File: src/rtl/microseq_pkg.sv
// Shared widths, state encoding and helpers for the micro_sequencer block.
package microseq_pkg;

    localparam int ADDR_W  = 9;
    localparam int INSTR_W = 29;
    localparam int CNT_W   = 10;

    // Unprogrammed ROM locations read as all-zero and are skipped as NOPs.
    localparam logic [INSTR_W-1:0] NOP_WORD = '0;

    typedef enum logic [2:0] {
        S_IDLE,
        S_FETCH,
        S_LATCH,
        S_ISSUE,
        S_WAIT,
        S_FINISH
    } state_t;

    function automatic logic [CNT_W-1:0] sat_inc(input logic [CNT_W-1:0] v);
        return (&v) ? v : v + CNT_W'(1);
    endfunction

endpackage

File: src/rtl/micro_sequencer_if.sv
// Control, ROM and datapath signals of the micro_sequencer, seen from the sequencer (master)
// and from its parent / datapath (slave).
interface micro_sequencer_if;
    import microseq_pkg::*;

    logic               start;
    logic [ADDR_W-1:0]  start_addr;
    logic [ADDR_W-1:0]  end_addr;
    logic [ADDR_W-1:0]  rom_addr;
    logic [INSTR_W-1:0] rom_data;
    logic [INSTR_W-1:0] instr;
    logic               instr_valid;
    logic               instr_ready;
    logic               exec_done;
    logic               busy;
    logic               done;
    logic               err;
    logic [CNT_W-1:0]   instr_cnt;

    modport master (
        input  start, start_addr, end_addr, rom_data, instr_ready, exec_done,
        output rom_addr, instr, instr_valid, busy, done, err, instr_cnt
    );

    modport slave (
        output start, start_addr, end_addr, rom_data, instr_ready, exec_done,
        input  rom_addr, instr, instr_valid, busy, done, err, instr_cnt
    );

endinterface

File: src/rtl/micro_sequencer.sv
// Microcode sequencer: walks one routine through a registered-read ROM and hands each word to the
// datapath. Define MICROSEQ_PREFETCH_EN to prefetch the next word while waiting for exec_done.
module micro_sequencer
    import microseq_pkg::*;
(
    input  logic              clk,
    input  logic              rst_n,
    micro_sequencer_if.master io_bus
);

    state_t             r_state;
    logic [ADDR_W-1:0]  r_pc;
    logic [ADDR_W-1:0]  r_end;
    logic [ADDR_W-1:0]  r_rom_addr;
    logic [INSTR_W-1:0] r_instr;
    logic               r_instr_valid;
    logic               r_busy;
    logic               r_done;
    logic               r_err;
    logic [CNT_W-1:0]   r_instr_cnt;
`ifdef MICROSEQ_PREFETCH_EN
    logic               r_pf_valid;
`endif

    logic [ADDR_W-1:0]  w_pc_inc;
    logic               w_at_end;

    // pc only advances while pc != end, so it can never wrap past 511.
    assign w_pc_inc = r_pc + ADDR_W'(1);
    assign w_at_end = (r_pc == r_end);

    // NOTE: every register in this block is updated with non-blocking assignments so all
    // transitions see the same pre-edge values, independent of statement order.
    always_ff @(posedge clk or negedge rst_n) begin
        if (!rst_n) begin
            r_state       <= S_IDLE;
            r_pc          <= '0;
            r_end         <= '0;
            r_rom_addr    <= '0;
            r_instr       <= '0;
            r_instr_valid <= 1'b0;
            r_busy        <= 1'b0;
            r_done        <= 1'b0;
            r_err         <= 1'b0;
            r_instr_cnt   <= '0;
`ifdef MICROSEQ_PREFETCH_EN
            r_pf_valid    <= 1'b0;
`endif
        end else begin
            r_done <= 1'b0;
            case (r_state)
                S_IDLE: begin
                    if (io_bus.start) begin
                        r_busy <= 1'b1;
                        if (io_bus.start_addr > io_bus.end_addr) begin
                            r_err   <= 1'b1;
                            r_done  <= 1'b1;
                            r_state <= S_FINISH;
                        end else begin
                            r_pc        <= io_bus.start_addr;
                            r_end       <= io_bus.end_addr;
                            r_rom_addr  <= io_bus.start_addr;
                            r_instr_cnt <= '0;
                            r_err       <= 1'b0;
                            r_state     <= S_FETCH;
                        end
                    end
                end

                // rom_addr was loaded on entry; this cycle lets the ROM register it.
                S_FETCH: r_state <= S_LATCH;

                S_LATCH: begin
                    if (io_bus.rom_data == NOP_WORD) begin
                        if (w_at_end) begin
                            r_done  <= 1'b1;
                            r_state <= S_FINISH;
                        end else begin
                            r_pc       <= w_pc_inc;
                            r_rom_addr <= w_pc_inc;
                            r_state    <= S_FETCH;
                        end
                    end else begin
                        r_instr       <= io_bus.rom_data;
                        r_instr_valid <= 1'b1;
                        r_state       <= S_ISSUE;
                    end
                end

                S_ISSUE: begin
                    if (io_bus.instr_ready) begin
                        r_instr_valid <= 1'b0;
                        r_instr_cnt   <= sat_inc(r_instr_cnt);
                        r_state       <= S_WAIT;
`ifdef MICROSEQ_PREFETCH_EN
                        r_pf_valid    <= 1'b0;
                        if (!w_at_end) r_rom_addr <= w_pc_inc;
`endif
                    end
                end

`ifdef MICROSEQ_PREFETCH_EN
                // Prefetched data is usable once rom_addr has been held for a full WAIT cycle.
                S_WAIT: begin
                    if (io_bus.exec_done) begin
                        if (w_at_end) begin
                            r_done  <= 1'b1;
                            r_state <= S_FINISH;
                        end else if (!r_pf_valid) begin
                            r_pc    <= w_pc_inc;
                            r_state <= S_LATCH;
                        end else if (io_bus.rom_data == NOP_WORD) begin
                            if (w_pc_inc == r_end) begin
                                r_done  <= 1'b1;
                                r_state <= S_FINISH;
                            end else begin
                                r_pc       <= r_pc + ADDR_W'(2);
                                r_rom_addr <= r_pc + ADDR_W'(2);
                                r_state    <= S_FETCH;
                            end
                        end else begin
                            r_pc          <= w_pc_inc;
                            r_instr       <= io_bus.rom_data;
                            r_instr_valid <= 1'b1;
                            r_state       <= S_ISSUE;
                        end
                    end else begin
                        r_pf_valid <= 1'b1;
                    end
                end
`else
                S_WAIT: begin
                    if (io_bus.exec_done) begin
                        if (w_at_end) begin
                            r_done  <= 1'b1;
                            r_state <= S_FINISH;
                        end else begin
                            r_pc       <= w_pc_inc;
                            r_rom_addr <= w_pc_inc;
                            r_state    <= S_FETCH;
                        end
                    end
                end
`endif

                S_FINISH: begin
                    r_busy  <= 1'b0;
                    r_state <= S_IDLE;
                end

                default: r_state <= S_IDLE;
            endcase
        end
    end

    assign io_bus.rom_addr    = r_rom_addr;
    assign io_bus.instr       = r_instr;
    assign io_bus.instr_valid = r_instr_valid;
    assign io_bus.busy        = r_busy;
    assign io_bus.done        = r_done;
    assign io_bus.err         = r_err;
    assign io_bus.instr_cnt   = r_instr_cnt;

endmodule

File: src/flat_wrapper.sv
// flat-port wrapper written by rule: the top's interface ports become plain ports
module micro_sequencer_flat import microseq_pkg::*;
  (clk, rst_n, io_bus_start, io_bus_start_addr, io_bus_end_addr, io_bus_rom_data, io_bus_instr_ready, io_bus_exec_done, io_bus_rom_addr, io_bus_instr, io_bus_instr_valid, io_bus_busy, io_bus_done, io_bus_err, io_bus_instr_cnt);
  micro_sequencer_if io_bus_i ();
  input  logic clk;
  input  logic rst_n;
  input wire logic [$bits(io_bus_i.start)-1:0] io_bus_start;
  input wire logic [$bits(io_bus_i.start_addr)-1:0] io_bus_start_addr;
  input wire logic [$bits(io_bus_i.end_addr)-1:0] io_bus_end_addr;
  input wire logic [$bits(io_bus_i.rom_data)-1:0] io_bus_rom_data;
  input wire logic [$bits(io_bus_i.instr_ready)-1:0] io_bus_instr_ready;
  input wire logic [$bits(io_bus_i.exec_done)-1:0] io_bus_exec_done;
  output wire logic [$bits(io_bus_i.rom_addr)-1:0] io_bus_rom_addr;
  output wire logic [$bits(io_bus_i.instr)-1:0] io_bus_instr;
  output wire logic [$bits(io_bus_i.instr_valid)-1:0] io_bus_instr_valid;
  output wire logic [$bits(io_bus_i.busy)-1:0] io_bus_busy;
  output wire logic [$bits(io_bus_i.done)-1:0] io_bus_done;
  output wire logic [$bits(io_bus_i.err)-1:0] io_bus_err;
  output wire logic [$bits(io_bus_i.instr_cnt)-1:0] io_bus_instr_cnt;
  assign io_bus_i.start = io_bus_start;
  assign io_bus_i.start_addr = io_bus_start_addr;
  assign io_bus_i.end_addr = io_bus_end_addr;
  assign io_bus_i.rom_data = io_bus_rom_data;
  assign io_bus_i.instr_ready = io_bus_instr_ready;
  assign io_bus_i.exec_done = io_bus_exec_done;
  assign io_bus_rom_addr = io_bus_i.rom_addr;
  assign io_bus_instr = io_bus_i.instr;
  assign io_bus_instr_valid = io_bus_i.instr_valid;
  assign io_bus_busy = io_bus_i.busy;
  assign io_bus_done = io_bus_i.done;
  assign io_bus_err = io_bus_i.err;
  assign io_bus_instr_cnt = io_bus_i.instr_cnt;
  micro_sequencer u_core (.clk(clk), .rst_n(rst_n), .io_bus(io_bus_i));
endmodule
File: config.mk
export PLATFORM = ihp-sg13g2
export DESIGN_NAME = micro_sequencer_flat
export DESIGN_NICKNAME = d
export VERILOG_FILES = /design/src/rtl/microseq_pkg.sv /design/src/rtl/micro_sequencer_if.sv /design/src/rtl/micro_sequencer.sv /design/src/flat_wrapper.sv
export SDC_FILE = /design/constraint.sdc
export NUM_CORES = 1
export LEC_CHECK = 0
export BUFFER_PORTS_ARGS = -buffer_cell sg13g2_buf_1
export CAP_MARGIN = 20
export CORE_UTILIZATION = 46
export CTS_CLUSTER_DIAMETER = 200
export DETAILED_ROUTE_END_ITERATION = 7
export GPL_ROUTABILITY_DRIVEN = 0
export GPL_TIMING_DRIVEN = 0
export HOLD_SLACK_MARGIN = 0.02
export PLACE_DENSITY = 0.75
export SLEW_MARGIN = 20
export SYNTH_ARGS = -nofsm -noshare
export SYNTH_HDL_FRONTEND = slang
export SYNTH_SLANG_ARGS = --single-unit
File: constraint.sdc
create_clock -name clk -period 1.4 [get_ports clk]
set_input_delay 0.21 -clock clk [delete_from_list [all_inputs] [get_ports clk]]
set_output_delay 0.21 -clock clk [all_outputs]
set_load 0.005 [all_outputs]
## After elaboration in Yosys (flattened, before gate mapping)

Index checks and enable logic that the tools add are counted.

- $add $sub $neg: 2
- Eq/ne operators: 13
- Muxes and demuxes: 33
- Bitwise operators: 2
- Reductions and logical operators: 15
- Order comparisons: 1

Operators with widths:

| cell | number |
|---|---|
| $mux W9 | 8 |
| $pmux W9 S3 | 2 |
| $mux W10 | 4 |
| $logic_not A29 Y1 | 1 |
| $pmux W10 S2 | 1 |
| $mux W3 | 6 |
| $pmux W3 S5 | 1 |
| $ne A2 B2 Y1 const B | 6 |
| $add A10 B1 Y10 const B | 1 |
| $reduce_and A10 Y1 | 1 |
| $reduce_and A5 Y1 | 2 |
| $add A9 B1 Y9 const B | 1 |
| $eq A9 B9 Y1 | 1 |
| $gt A9 B9 Y1 | 1 |
| $reduce_and A3 Y1 | 3 |
| $mux W1 | 8 |
| $eq A3 B2 Y1 const B | 2 |
| $eq A3 B3 Y1 const B | 2 |
| $reduce_and A2 Y1 | 3 |
| $reduce_bool A2 Y1 | 3 |
| $pmux W1 S2 | 2 |
| $eq A3 B1 Y1 const B | 1 |
| $logic_not A3 Y1 | 1 |
| $pmux W1 S3 | 1 |
| 3 further kinds | 4 |

- Logic and storage cells: 76
- Register bits: 73
- Bits of input ports: 52

## Longest topological paths before layout

Gate-level depths: netlist of run 1.

- Depth in word-level cells: 4
- Depth in mapped cells: 10

## Least setup slack after synthesis of run 1

Ideal clock, no wire load.

- Kind: input to register
- Start point: input io_bus_rom_data[0]
- End point: register u_core.r_pc[2]
- Stages on the path: 10
- Path slack: -0.006 ns
- Arrival: 1.267 ns
- Buffers on the path: 2
- Setup time: 0.139 ns
- Path through: nor4_2 nand4_1 nor2_2 or3_2 buf_8 nand3b_1 a21oi_2 buf_8 nor2_1 a221oi_1

- Cells in the longest elaborated chain, start to end: 3

RTL lines:

| element | RTL line | source |
|---|---|---|
| start: declaration | flat_wrapper.sv:10 | `input wire logic [$bits(io_bus_i.rom_data)-1:0] io_bus_rom_data;` |
| $logic_not A29 Y1 | micro_sequencer.sv:74 | `if (io_bus.rom_data == NOP_WORD) begin` |
| $ne A2 B1 Y1 (no source line) | n/a |  |
| $reduce_and A5 Y1 (no source line) | n/a |  |
| end signal: assignment | micro_sequencer.sv:60 | `r_pc <= io_bus.start_addr;` |
| end signal: assignment | micro_sequencer.sv:79 | `r_pc <= w_pc_inc;` |
| end signal: assignment | micro_sequencer.sv:138 | `r_pc <= w_pc_inc;` |
| end: declaration | micro_sequencer.sv:12 | `logic [ADDR_W-1:0] r_pc;` |

No other way between the ends.
A chain may end at the register's enable or synchronous reset.

## Worst setup path after layout of run 1

- Start point: register u_core.r_pc[5]
- End point: register u_core.r_pc[2]

- Cells in the longest elaborated chain, start to end: 4

RTL lines:

| element | RTL line | source |
|---|---|---|
| $eq A9 B9 Y1 (*) | micro_sequencer.sv:30 | `assign w_at_end = (r_pc == r_end);` |
| $mux W9 (*) | n/a |  |
| $mux W9 | n/a |  |
| $pmux W9 S3 (*) | n/a |  |

Every way passes the cells marked *; elsewhere a longest branch is shown, timed or not. The select of a mux whose other input is x is not followed.

==> flow_summary.json, run 1 <==
{
  "startpoint_type": "flop",
  "finalCriticalPeriod_ns": 1.385,
  "setup_viol": 0,
  "worstMarginPinSlew_ns": 0.2557,
  "yosysUniqueCellTypes": 31,
  "comb_power_share_pct": 32.1,
  "layout_commonest_cell": "buf_1",
  "cts-htree-levels": 4,
  "via_per_inst": 6.171,
  "antenna_found_initial": 0,
  "syn_area_mm2": 0.006051,
  "gr-total-overflow": 0,
  "wl_metal2_um": 6774,
  "crit_slowest_cell": "dfrbpq_2",
  "routed-wl-metal4_um": 479,
  "yosysWarnings": 1,
  "status": "finished with violations",
  "hold_slack_ns": 0.06615,
  "vias": 3036,
  "nFillCells": 642,
  "violations": "fanout limit",
  "power_density_mw_per_mm2": 1022,
  "cpPeakStageDelay_ns": 0.21,
  "hold_viol": 0,
  "hp-start": "io_bus_instr_ready",
  "fp.dieH_um": 149.7,
  "synthMuxAreaShare_pct": 12.89,
  "insertion_delay_ns": 0.33,
  "layout-drive-gt1-share_pct": 12.60,
  "root_buffer": "buf_4",
  "num_antenna_cells": 0,
  "core_area_mm2": 0.01252,
  "cp_max_fo": 8,
  "switchingPower_w": 0.002038,
  "synth_comb_area_leader": "simple AND/OR/NAND/NOR gates",
  "grt_pass1_vias": 3054,
  "syn_inst": 330,
  "die_area_mm2": 0.02241,
  "leakage_nw": 352.3,
  "max-cap-violations": 0,
  "tns_ns": 0,
  "hold_class": "input pin to flop",
  "ioPinCount": 104,
  "yosys.area_share.simple_pct": 18.05,
  "crit_chain": "xnor2_1 -> nand4_1 -> nor4_2 -> and2_1 -> nand3b_1 -> a21oi_2 -> buf_8 -> buf_16 -> a221oi_1",
  "yosys.area_share.xor_xnor_pct": 2.639,
  "finalCritPeriodShare_pct": 98.92,
  "worstSetupEndpointType": "flop",
  "relSlewSlack_pct": 89.80,
  "pwr-share-clk_pct": 17.5,
  "p_int_w": 0.005793,
  "portBuffers": 102,
  "dieWidth_um": 149.7,
  "grt_max_degree": 17,
  "critPathArrivalTime_ns": 1.57,
  "final_max_slew_viol_count": 0,
  "yosysSeqAreaShare_pct": 51.82,
  "rsz0062_at_grt": "true",
  "well_tap_count": 0,
  "mostFrequentLayoutCells": "142 x buf_1, 58 x dfrbpq_1, 43 x mux2_1",
  "r2r-start": "u_core.r_pc[5]$_DFFE_PN0P_",
  "synthesis.nets": 382,
  "drt-initial-drc-count": 207,
  "drc": 0,
  "clock-sinks": 64,
  "cp-startpoint": "u_core.r_pc[5]$_DFFE_PN0P_",
  "cp_num_buf_inv": 2,
  "routed_wl_um": 13630,
  "vdd_drop_max_mv": 10.51,
  "final_nets": 546,
  "synth_compound_area_share_pct": 10.37,
  "ys_ff_latch": 64,
  "dr.pass1.iters": 4,
  "path_class": "flop to flop",
  "cts_tree": "done",
  "final_antenna_net_count": 0,
  "drv_fanout": 1,
  "timing.final.ws_setup_ns": 0.01513,
  "initial_core_util_pct": 48.32,
  "utilization_pct": 61.20,
  "cp_data_required_time_ns": 1.59,
  "clockBufferDepth": 2,
  "track_usage_pct": 8.194,
  "critical_path.top_delay_family": "simple AND/OR/NAND/NOR gates",
  "syn_avg_cell_area_um2": 18.34,
  "num_rows": 29,
  "fmaxAchievable_mhz": 722.1,
  "cts_hold_buffers": 0,
  "dp_slack_ns": -0.5506,
  "dr_wl_metal3_um": 6374,
  "pwr-share-seq_pct": 50.4,
  "cts_buffers": 17,
  "cts.clk_slew.worst_paths_ns": 0.03,
  "grt_pass1_wl_um": 20290,
  "dpl.hpwl_um": 10570,
  "p_sw_share_pct": 26.03,
  "routedWlPerCell_um": 27.70,
  "syn_to_final_growth_pct": 26.66,
  "finalClockSkew_ns": 0.004237,
  "synth_flop_cell": "dfrbpq_1"
}
==> power groups by stage <==
stage                     logic [W]  registers (W)  clock network, W
after CTS                   0.00234        0.00394           0.00140
after floorplan             0.00143        0.00389                 0
after detailed placement    0.00223        0.00396                 0
after global routing        0.00276        0.00401           0.00148
final                       0.00252        0.00394           0.00137
after global placement      0.00212        0.00394                 0
==> routing by layer <==
metal / up-vias / part of all wire [%] / GRT usage [%]
Metal1: 1550 / - / -
Metal2: 1394 / 50 / 19.79
Metal3: 92 / 47 / 13.55
Metal4: 0 / 3.5 / 0.1028
Metal5: - / 0 / 0
==> flip-flops by register name, indices dropped and copies added (netlist names) <==
| register | cells |
|---|---|
| u_core.io_bus.instr | 29 |
| u_core.io_bus.instr_cnt | 10 |
| u_core.r_end | 9 |
| u_core.r_pc | 9 |
| u_core.r_state | 3 |
| u_core.io_bus.busy | 1 |
| u_core.io_bus.done | 1 |
| u_core.io_bus.err | 1 |
| u_core.io_bus.instr_valid | 1 |
==> metrics by stage <==
step	std cells	instance area, um2	total power, W
after floorplan	330	6051	0.005319
after global placement	432	6791	0.006053
after detailed placement	454	6951	0.006188
after CTS	475	7426	0.007671
after global routing	492	7664	0.008250
final	492	7664	0.007832
==> synthesized netlist by cell type, drive strengths merged, types with 3 or more instances <==
cell / count / area share [%]
a21oi: 28 / 4.4
a221oi: 5 / 1.2
a22oi: 6 / 1.1
and2: 7 / 1.0
and3: 4 / 0.84
buf: 13 / 2.2
dfrbpq: 64 / 52
inv: 23 / 2.1
mux2: 43 / 13
nand2: 17 / 2.0
nand2b: 9 / 1.3
nand3: 14 / 2.1
nand3b: 5 / 1.0
nand4: 10 / 1.8
nor2: 23 / 2.8
nor2b: 5 / 0.75
nor3: 4 / 0.60
nor4: 9 / 2.5
o21ai: 22 / 3.3
or2: 3 / 0.45
xnor2: 9 / 2.2
==> timing repair <==
action,in CTS,in global routing
pin swaps,2,14
setup buffers,4,18
gates resized for setup,14,21
setup endpoints to repair,51,50
==> worst register-to-register path, delay by kind of cell, from the launching register on <==
kind / cells / stage delay [ns]
AOI/OAI and AO/OA: 2 / 0.19
xor gates and xnor gates: 1 / 0.10
buffers and inverters: 2 / 0.16
DFF: 1 / 0.21
and+or+nand+nor: 4 / 0.58
==> kinds of logic (layout without fill, tap and decap cells) <==
kind of cell | count (synthesis) | in the layout
xor+xnor | 11 | 11
flops | 64 | 64
compound gates | 63 | 63
mux | 43 | 43
buf+inv | 36 | 198
simple gates | 113 | 113
==> final timing paths <==
| kind | slack (ns) | endpoint | cells past startpoint |
|---|---|---|---|
| hold reg to reg | 0.30 | u_core.io_bus.err$_DFFE_PN0P_ | 2 |
| setup reg to reg | 0.02 | u_core.r_pc[2]$_DFFE_PN0P_ | 9 |
| setup / recovery | 0.02 | u_core.r_pc[2]$_DFFE_PN0P_ | 9 |
| hold / removal | 0.07 | u_core.r_state[1]$_DFFE_PN0P_ | 2 |
| max in group asynchronous | 0.59 | u_core.r_pc[0]$_DFFE_PN0P_ | 4 |
| min in group asynchronous | 0.40 | u_core.io_bus.instr[3]$_DFFE_PN0P_ | 3 |
==> layout make-up <==
type,instances,area [um2],share of cell area [%]
buffer,12,123.4,1.610
clock buffer,17,391.9,5.114
inverter,23,127.0,1.657
multi-input combinational,230,2742,35.77
sequential,64,3146,41.05
timing repair buffer,146,1134,14.80
(Power assumes the default switching activity.)
==> inputs of run 2 (changes only) <==
--- a/config.mk
+++ b/config.mk
@@ -8,5 +8,5 @@
 export BUFFER_PORTS_ARGS = -buffer_cell sg13g2_buf_1
 export CAP_MARGIN = 20
-export CORE_UTILIZATION = 46
+export CORE_UTILIZATION = 45
 export CTS_CLUSTER_DIAMETER = 200
 export DETAILED_ROUTE_END_ITERATION = 7
@@ -14,5 +14,5 @@
 export GPL_TIMING_DRIVEN = 0
 export HOLD_SLACK_MARGIN = 0.02
-export PLACE_DENSITY = 0.75
+export PLACE_DENSITY = 0.74
 export SLEW_MARGIN = 20
 export SYNTH_ARGS = -nofsm -noshare
==> constraint.sdc (replaced) <==
create_clock -name clk -period 1.4 [get_ports clk]
set_input_delay 0.14 -clock clk [delete_from_list [all_inputs] [get_ports clk]]
set_output_delay 0.14 -clock clk [all_outputs]
set_load 0.005 [all_outputs]
==> flow_summary.json, run 2 (same netlist as run 1, synthesis figures left out) <==
{
  "finalCritPeriodShare_pct": 103.9,
  "stdcell_count": 523,
  "status": "finished with violations",
  "startpoint_type": "flop",
  "via_per_inst": 6.023,
  "cp_max_fo": 8,
  "largest_register_ffs": 29,
  "hp-start": "io_bus_rom_data[3]",
  "num_rows": 30,
  "grt_pass1_wl_um": 21050,
  "num_antenna_cells": 0,
  "layout_commonest_cell": "buf_1",
  "cts.clk_slew.worst_paths_ns": 0.03,
  "p_int_w": 0.005952,
  "critPathArrivalTime_ns": 1.66,
  "routedWlPerCell_um": 27.17,
  "rsz0062_at_grt": "true",
  "layout-drive-gt1-share_pct": 14.53,
  "dr.pass1.iters": 4,
  "initial_core_util_pct": 46.13,
  "final_nets": 577,
  "utilization_pct": 62.12,
  "vdd_drop_max_mv": 11.57,
  "mostFrequentLayoutCells": "151 x buf_1, 55 x dfrbpq_1, 43 x mux2_1",
  "ioPinCount": 104,
  "pwr-share-seq_pct": 48.8,
  "insertion_delay_ns": 0.33,
  "worstSetupEndpointType": "flop",
  "cts_buffers": 17,
  "multiInputGateArea_mm2": 0.002772,
  "dpl.hpwl_um": 10270,
  "setup_viol": 7,
  "antenna_found_initial": 0,
  "grt_pass1_vias": 3109,
  "dieWidth_um": 151.0,
  "drc": 0,
  "violations": "fanout limit, setup timing",
  "ff2ff_setup_slack_ns": -0.05,
  "pwr-share-clk_pct": 16.9,
  "well_tap_count": 0,
  "die_area_mm2": 0.02279,
  "hold_end": "u_core.io_bus.instr[3]$_DFFE_PN0P_",
  "p_sw_share_pct": 26.42,
  "hold_slack_ns": 0.03484,
  "root_buffer": "buf_4",
  "switchingPower_w": 0.002137,
  "r2r-start": "u_core.r_state[2]$_DFFE_PN0P_",
  "drt-initial-drc-count": 151,
  "hold_viol": 0,
  "nFillCells": 635,
  "finalClockSkew_ns": 0.004620,
  "leakage_nw": 375.8,
  "track_usage_pct": 8.291,
  "max-cap-violations": 0,
  "place_inst": 454,
  "timing.final.ws_setup_ns": -0.05492,
  "drv_fanout": 1,
  "gr-total-overflow": 0,
  "whs_path_depth": 2,
  "vias": 3150,
  "hold_class": "input pin to flop",
  "worstMarginPinSlew_ns": 0.2776,
  "final_antenna_net_count": 0,
  "fmaxAchievable_mhz": 687.3,
  "path_class": "flop to flop",
  "r2r_end": "u_core.r_pc[5]$_DFFE_PN0P_",
  "cp_data_required_time_ns": 1.61,
  "final_max_slew_viol_count": 0,
  "routed_wl_um": 14210,
  "syn_to_final_growth_pct": 34.66,
  "comb_power_share_pct": 34.3,
  "grt_max_degree": 17,
  "regArea_mm2": 0.003152,
  "r2r_cells": 13,
  "finalCriticalPeriod_ns": 1.455,
  "fp.dieH_um": 151.0,
  "power_density_mw_per_mm2": 992.8,
  "dp_slack_ns": -0.5032,
  "cts_tree": "done",
  "relSlewSlack_pct": 88.93,
  "clockBufferDepth": 2,
  "cts-htree-levels": 4,
  "core_area_mm2": 0.01312,
  "clock-sinks": 64,
  "portBuffers": 102
}
[run 2: cell types whose count changed in the layout (fill, tap and decap cells not counted), moves of 2 or more]
| cell | previous run | this run |
|---|---|---|
| nand2_2 | 2 | 4 |
| dlygate4sd3_1 | 0 | 20 |
| nand2_1 | 15 | 13 |
| a21oi_2 | 4 | 10 |
| dfrbpq_1 | 58 | 55 |
| dfrbpq_2 | 6 | 9 |
| buf_1 | 142 | 151 |
| a21oi_1 | 24 | 18 |
| buf_8 | 18 | 21 |
[run 2: per-stage QoR]
| step | setup TNS (ns) | power (W) | area (um2) |
|---|---|---|---|
| 2_1_floorplan | 0 | 0.005319 | 6051 |
| 3_3_place_gp | -41.05 | 0.006050 | 6791 |
| 3_5_place_dp | -13.17 | 0.006171 | 6951 |
| 4_1_cts | -0.05324 | 0.007749 | 7807 |
| 5_1_grt | -1.345 | 0.008516 | 8148 |
| 6_report | -0.2832 | 0.008090 | 8148 |
[run 2: routing by layer]
metal	vias up	global-route usage (%)	routed length [um]
Metal1	1608	-	-
Metal2	1440	20.81	7119
Metal3	100	13.13	6375
Metal4	2	0.08122	707
Metal5	-	0	9
[run 2: how the worst max path moves through the flow]
stage / start / to / slack (ns) / cells after the start
6_report: u_core.r_state[2]$_DFFE_PN0P_ / u_core.r_pc[5]$_DFFE_PN0P_ / -0.05 / 13
5_1_grt: u_core.r_pc[1]$_DFFE_PN0P_ / u_core.r_pc[2]$_DFFE_PN0P_ / -0.16 / 10
4_1_cts: u_core.r_pc[3]$_DFFE_PN0P_ / u_core.r_state[2]$_DFFE_PN0P_ / -0.03 / 13
3_5_place_dp: io_bus_rom_data[0] / u_core.r_pc[2]$_DFFE_PN0P_ / -0.50 / 12
3_3_place_gp: rst_n / u_core.io_bus.instr[8]$_DFFE_PN0P_ / -0.53 / 1
2_1_floorplan: io_bus_rom_data[0] / u_core.r_pc[2]$_DFFE_PN0P_ / 0.06 / 10
[run 2: repair_timing]
item | in CTS | in global routing
hold buffers | 17 | 3
setup buffers | 13 | 21
cloned | 0 | 0
hold endpoints to repair | 17 | 3
pin swaps | 8 | 12
setup endpoints to repair | 50 | 52
gates resized for setup | 21 | 33
[run 2: power by group through the flow]
| stage | clock network (W) | logic [W] | registers [W] |
|---|---|---|---|
| 3_5_place_dp | 0 | 0.00221 | 0.00396 |
| 6_report | 0.00137 | 0.00278 | 0.00395 |
| 5_1_grt | 0.00146 | 0.00304 | 0.00402 |
| 3_3_place_gp | 0 | 0.00211 | 0.00394 |
| 4_1_cts | 0.00138 | 0.00242 | 0.00394 |
| 2_1_floorplan | 0 | 0.00143 | 0.00389 |
[run 2: worst max-delay path: stages (launching register included)]
cell	delay [ns]
dfrbpq_1	0.17
buf_2	0.07
buf_2	0.12
inv_2	0.07
nand2_2	0.06
a21oi_2	0.09
and2_1	0.10
nand3b_1	0.15
a21oi_2	0.12
buf_2	0.11
buf_8	0.08
buf_1	0.08
a21oi_2	0.05
a21oi_1	0.06
[run 2: area by class of cell]
class                   count  area share, %
repair buffers            176          19.31
multi-input cells         230          34.02
plain buffers              13          1.625
clock buffers              17          4.810
inverters                  23          1.559
flip-flops and latches     64          38.68
==> inputs of run 3 (changes only) <==
Settings changed: ABC_AREA set to 1.
==> flow_summary.json, run 3 <==
{
  "yosys-top-cells-area": "dfrbpq_1 51%, nand2_1 9.8%, mux2_1 6.8%, nand3_1 5.2%, nor2_1 4.2%",
  "root_buffer": "buf_4",
  "synth_top_area_share_pct": 50.85,
  "path_class": "flop to flop",
  "routedWlPerCell_um": 24.25,
  "power_density_mw_per_mm2": 904.8,
  "track_usage_pct": 8.388,
  "die_area_mm2": 0.02312,
  "insertion_delay_ns": 0.33,
  "yosysWarnings": 1,
  "synth_flop_cell": "dfrbpq_1",
  "hold_viol": 0,
  "drc": 0,
  "place_area_mm2": 0.007080,
  "num_antenna_cells": 0,
  "p_total_w": 0.007524,
  "relSlewSlack_pct": 90.27,
  "fmaxAchievable_mhz": 733.8,
  "fp.dieH_um": 152.1,
  "regArea_mm2": 0.003144,
  "leakage_nw": 363.6,
  "syn_to_final_growth_pct": 34.87,
  "synth_top_area_cell": "dfrbpq_1",
  "syn_area_mm2": 0.006165,
  "final_nets": 646,
  "synthesis.nets": 447,
  "r2r_cells": 16,
  "yosysUniqueCellTypes": 31,
  "worstSetupEndpointType": "flop",
  "dr.pass1.iters": 4,
  "drv_fanout": 1,
  "layout-drive-gt1-share_pct": 14.02,
  "cts_buffers": 17,
  "ff2ff_setup_slack_ns": 0.04,
  "routed_wl_um": 14360,
  "syn_avg_cell_area_um2": 15.61,
  "design_area_mm2": 0.008315,
  "antenna_found_initial": 0,
  "ioPinCount": 104,
  "synth_commonest_cells": "83 x nand2_1, 64 x dfrbpq_1, 39 x inv_1",
  "final_antenna_net_count": 0,
  "portBuffers": 103,
  "status": "finished with violations",
  "rsz0062_at_grt": "true",
  "yosysSeqAreaShare_pct": 50.85,
  "initial_core_util_pct": 46.61,
  "grt_pass1_wl_um": 22050,
  "layout_commonest_cell": "buf_1",
  "core_area_mm2": 0.01323,
  "max-cap-violations": 0,
  "whs_path_depth": 2,
  "nFillCells": 679,
  "cts-htree-levels": 4,
  "well_tap_count": 0,
  "violations": "fanout limit",
  "dpl.hpwl_um": 10670,
  "dieWidth_um": 152.1,
  "finalCriticalPeriod_ns": 1.363,
  "finalClockSkew_ns": 0.003351,
  "place_inst": 521,
  "multiInputGateArea_mm2": 0.002751,
  "drt-initial-drc-count": 150,
  "num_rows": 30,
  "setup_viol": 0,
  "largest_register_ffs": 29,
  "hold_class": "input pin to flop",
  "finalCritPeriodShare_pct": 97.34,
  "hold_slack_ns": 0.03552,
  "hp-start": "io_bus_rom_data[26]",
  "final_max_slew_viol_count": 0,
  "synth_most_common_cell": "nand2_1",
  "via_per_inst": 5.640,
  "r2r-start": "u_core.io_bus.instr_cnt[0]$_DFFE_PN0P_",
  "cp_data_required_time_ns": 1.61,
  "cp_max_fo": 8,
  "clockBufferDepth": 2,
  "vdd_drop_max_mv": 13.05,
  "cts_tree": "done",
  "startpoint_type": "flop",
  "worstMarginPinSlew_ns": 0.2439,
  "critPathArrivalTime_ns": 1.57,
  "cts.clk_slew.worst_paths_ns": 0.03,
  "syn_inst": 395,
  "r2r_end": "u_core.io_bus.instr_cnt[1]$_DFFE_PN0P_",
  "ys_ff_latch": 64,
  "hold_end": "u_core.io_bus.instr[26]$_DFFE_PN0P_",
  "stdcell_count": 592,
  "gr-total-overflow": 0,
  "grt_max_degree": 17,
  "mostFrequentLayoutCells": "149 x buf_1, 67 x nand2_1, 59 x dfrbpq_1",
  "vias": 3339,
  "tns_ns": 0,
  "grt_pass1_vias": 3323,
  "clock-sinks": 64
}
==> run 3: cell count changes in the layout (fill, tap and decap cells not counted), moves of 8 or more <==
cell and change:
nor2_1 +14, inv_1 +15, a21oi_1 -14, buf_2 -8, dlygate4sd3_1 +11, mux2_1 -20, nand2_2 +23, nand2_1 +54
nand3_1 +21, nor3_1 +10, a21oi_2 -9
==> run 3: routing by layer <==
| metal | track usage, % | vias to the layer above | part of all wire, % | wire length, um |
|---|---|---|---|---|
| Metal5 | 0 | - | 0 | 0 |
| Metal4 | 0.1178 | 0 | 3.2 | 457 |
| Metal3 | 13.29 | 100 | 45 | 6388 |
| Metal2 | 21.09 | 1501 | 52 | 7509 |
| Metal1 | - | 1738 | - | - |
==> run 3: repair_timing <==
| action | in CTS | in global routing |
|---|---|---|
| hold endpoints to repair | 30 | 1 |
| hold buffers | 30 | 1 |
| setup buffers | 3 | 20 |
| pin swaps | 1 | 7 |
| resized for setup | 11 | 33 |
| endpoints found under the setup margin | 17 | 37 |
==> run 3: metrics by stage <==
step                      utilization, %  setup WS [ns]
after floorplan                        -         0.1593
after global placement             52.26        -0.5452
after detailed placement           53.53        -0.2675
after CTS                          60.66       0.009323
after global routing               62.87       -0.07304
final                              62.87        0.03730
==> run 3: layout make-up <==
cell class | instances | area share (%)
multi-input cells | 276 | 33.08
flip-flops and latches | 64 | 37.81
plain buffers | 11 | 1.440
repair buffers | 180 | 19.88
inverters | 44 | 3.077
clock buffers | 17 | 4.713
==> run 3: worst max path at each step <==
| stage | startpoint | to | slack (ns) |
|---|---|---|---|
| 2_1_floorplan | u_core.io_bus.instr_cnt[0]$_DFFE_PN0P_ | u_core.io_bus.instr_cnt[9]$_DFFE_PN0P_ | 0.16 |
| 3_3_place_gp | rst_n | u_core.io_bus.instr_cnt[4]$_DFFE_PN0P_ | -0.55 |
| 3_5_place_dp | u_core.io_bus.instr_cnt[0]$_DFFE_PN0P_ | u_core.io_bus.instr_cnt[1]$_DFFE_PN0P_ | -0.27 |
| 4_1_cts | u_core.io_bus.instr_cnt[0]$_DFFE_PN0P_ | u_core.io_bus.instr_cnt[1]$_DFFE_PN0P_ | 0.009 |
| 5_1_grt | u_core.io_bus.instr_cnt[0]$_DFFE_PN0P_ | u_core.io_bus.instr_cnt[1]$_DFFE_PN0P_ | -0.07 |
| 6_report | u_core.io_bus.instr_cnt[0]$_DFFE_PN0P_ | u_core.io_bus.instr_cnt[1]$_DFFE_PN0P_ | 0.04 |
==> run 3: power breakdown <==
| part | internal, W | switching, W | total (W) |
|---|---|---|---|
| logic | 0.00113 | 0.00114 | 0.00228 |
| registers | 0.00355 | 0.000336 | 0.00389 |
| clock network | 0.000859 | 0.000501 | 0.00136 |
==> run 3: worst max-delay path: stages (launching register included) <==
cell and delay, ns:
dfrbpq_2 0.19, nand2_2 0.07, inv_4 0.03, nand2_2 0.05, nor2b_2 0.07, nand3_1 0.11
nor2b_2 0.09, nand2_2 0.07, nor2b_2 0.07, nand2_2 0.07, nand2_2 0.04, nand2_2 0.06
buf_8 0.08, nand2_2 0.04, buf_8 0.10, nand2_2 0.05, nand2_2 0.03
==> run 3: cells by family (layout without fill, tap and decap cells) <==
family | after synthesis | count (layout) | share of synthesized area, %
compound gates | 36 | 36 | 5.530
xor+xnor | 8 | 8 | 1.884
buf+inv | 55 | 252 | 6.033
flops | 64 | 64 | 50.85
mux | 23 | 23 | 6.769
simple gates | 209 | 209 | 28.93
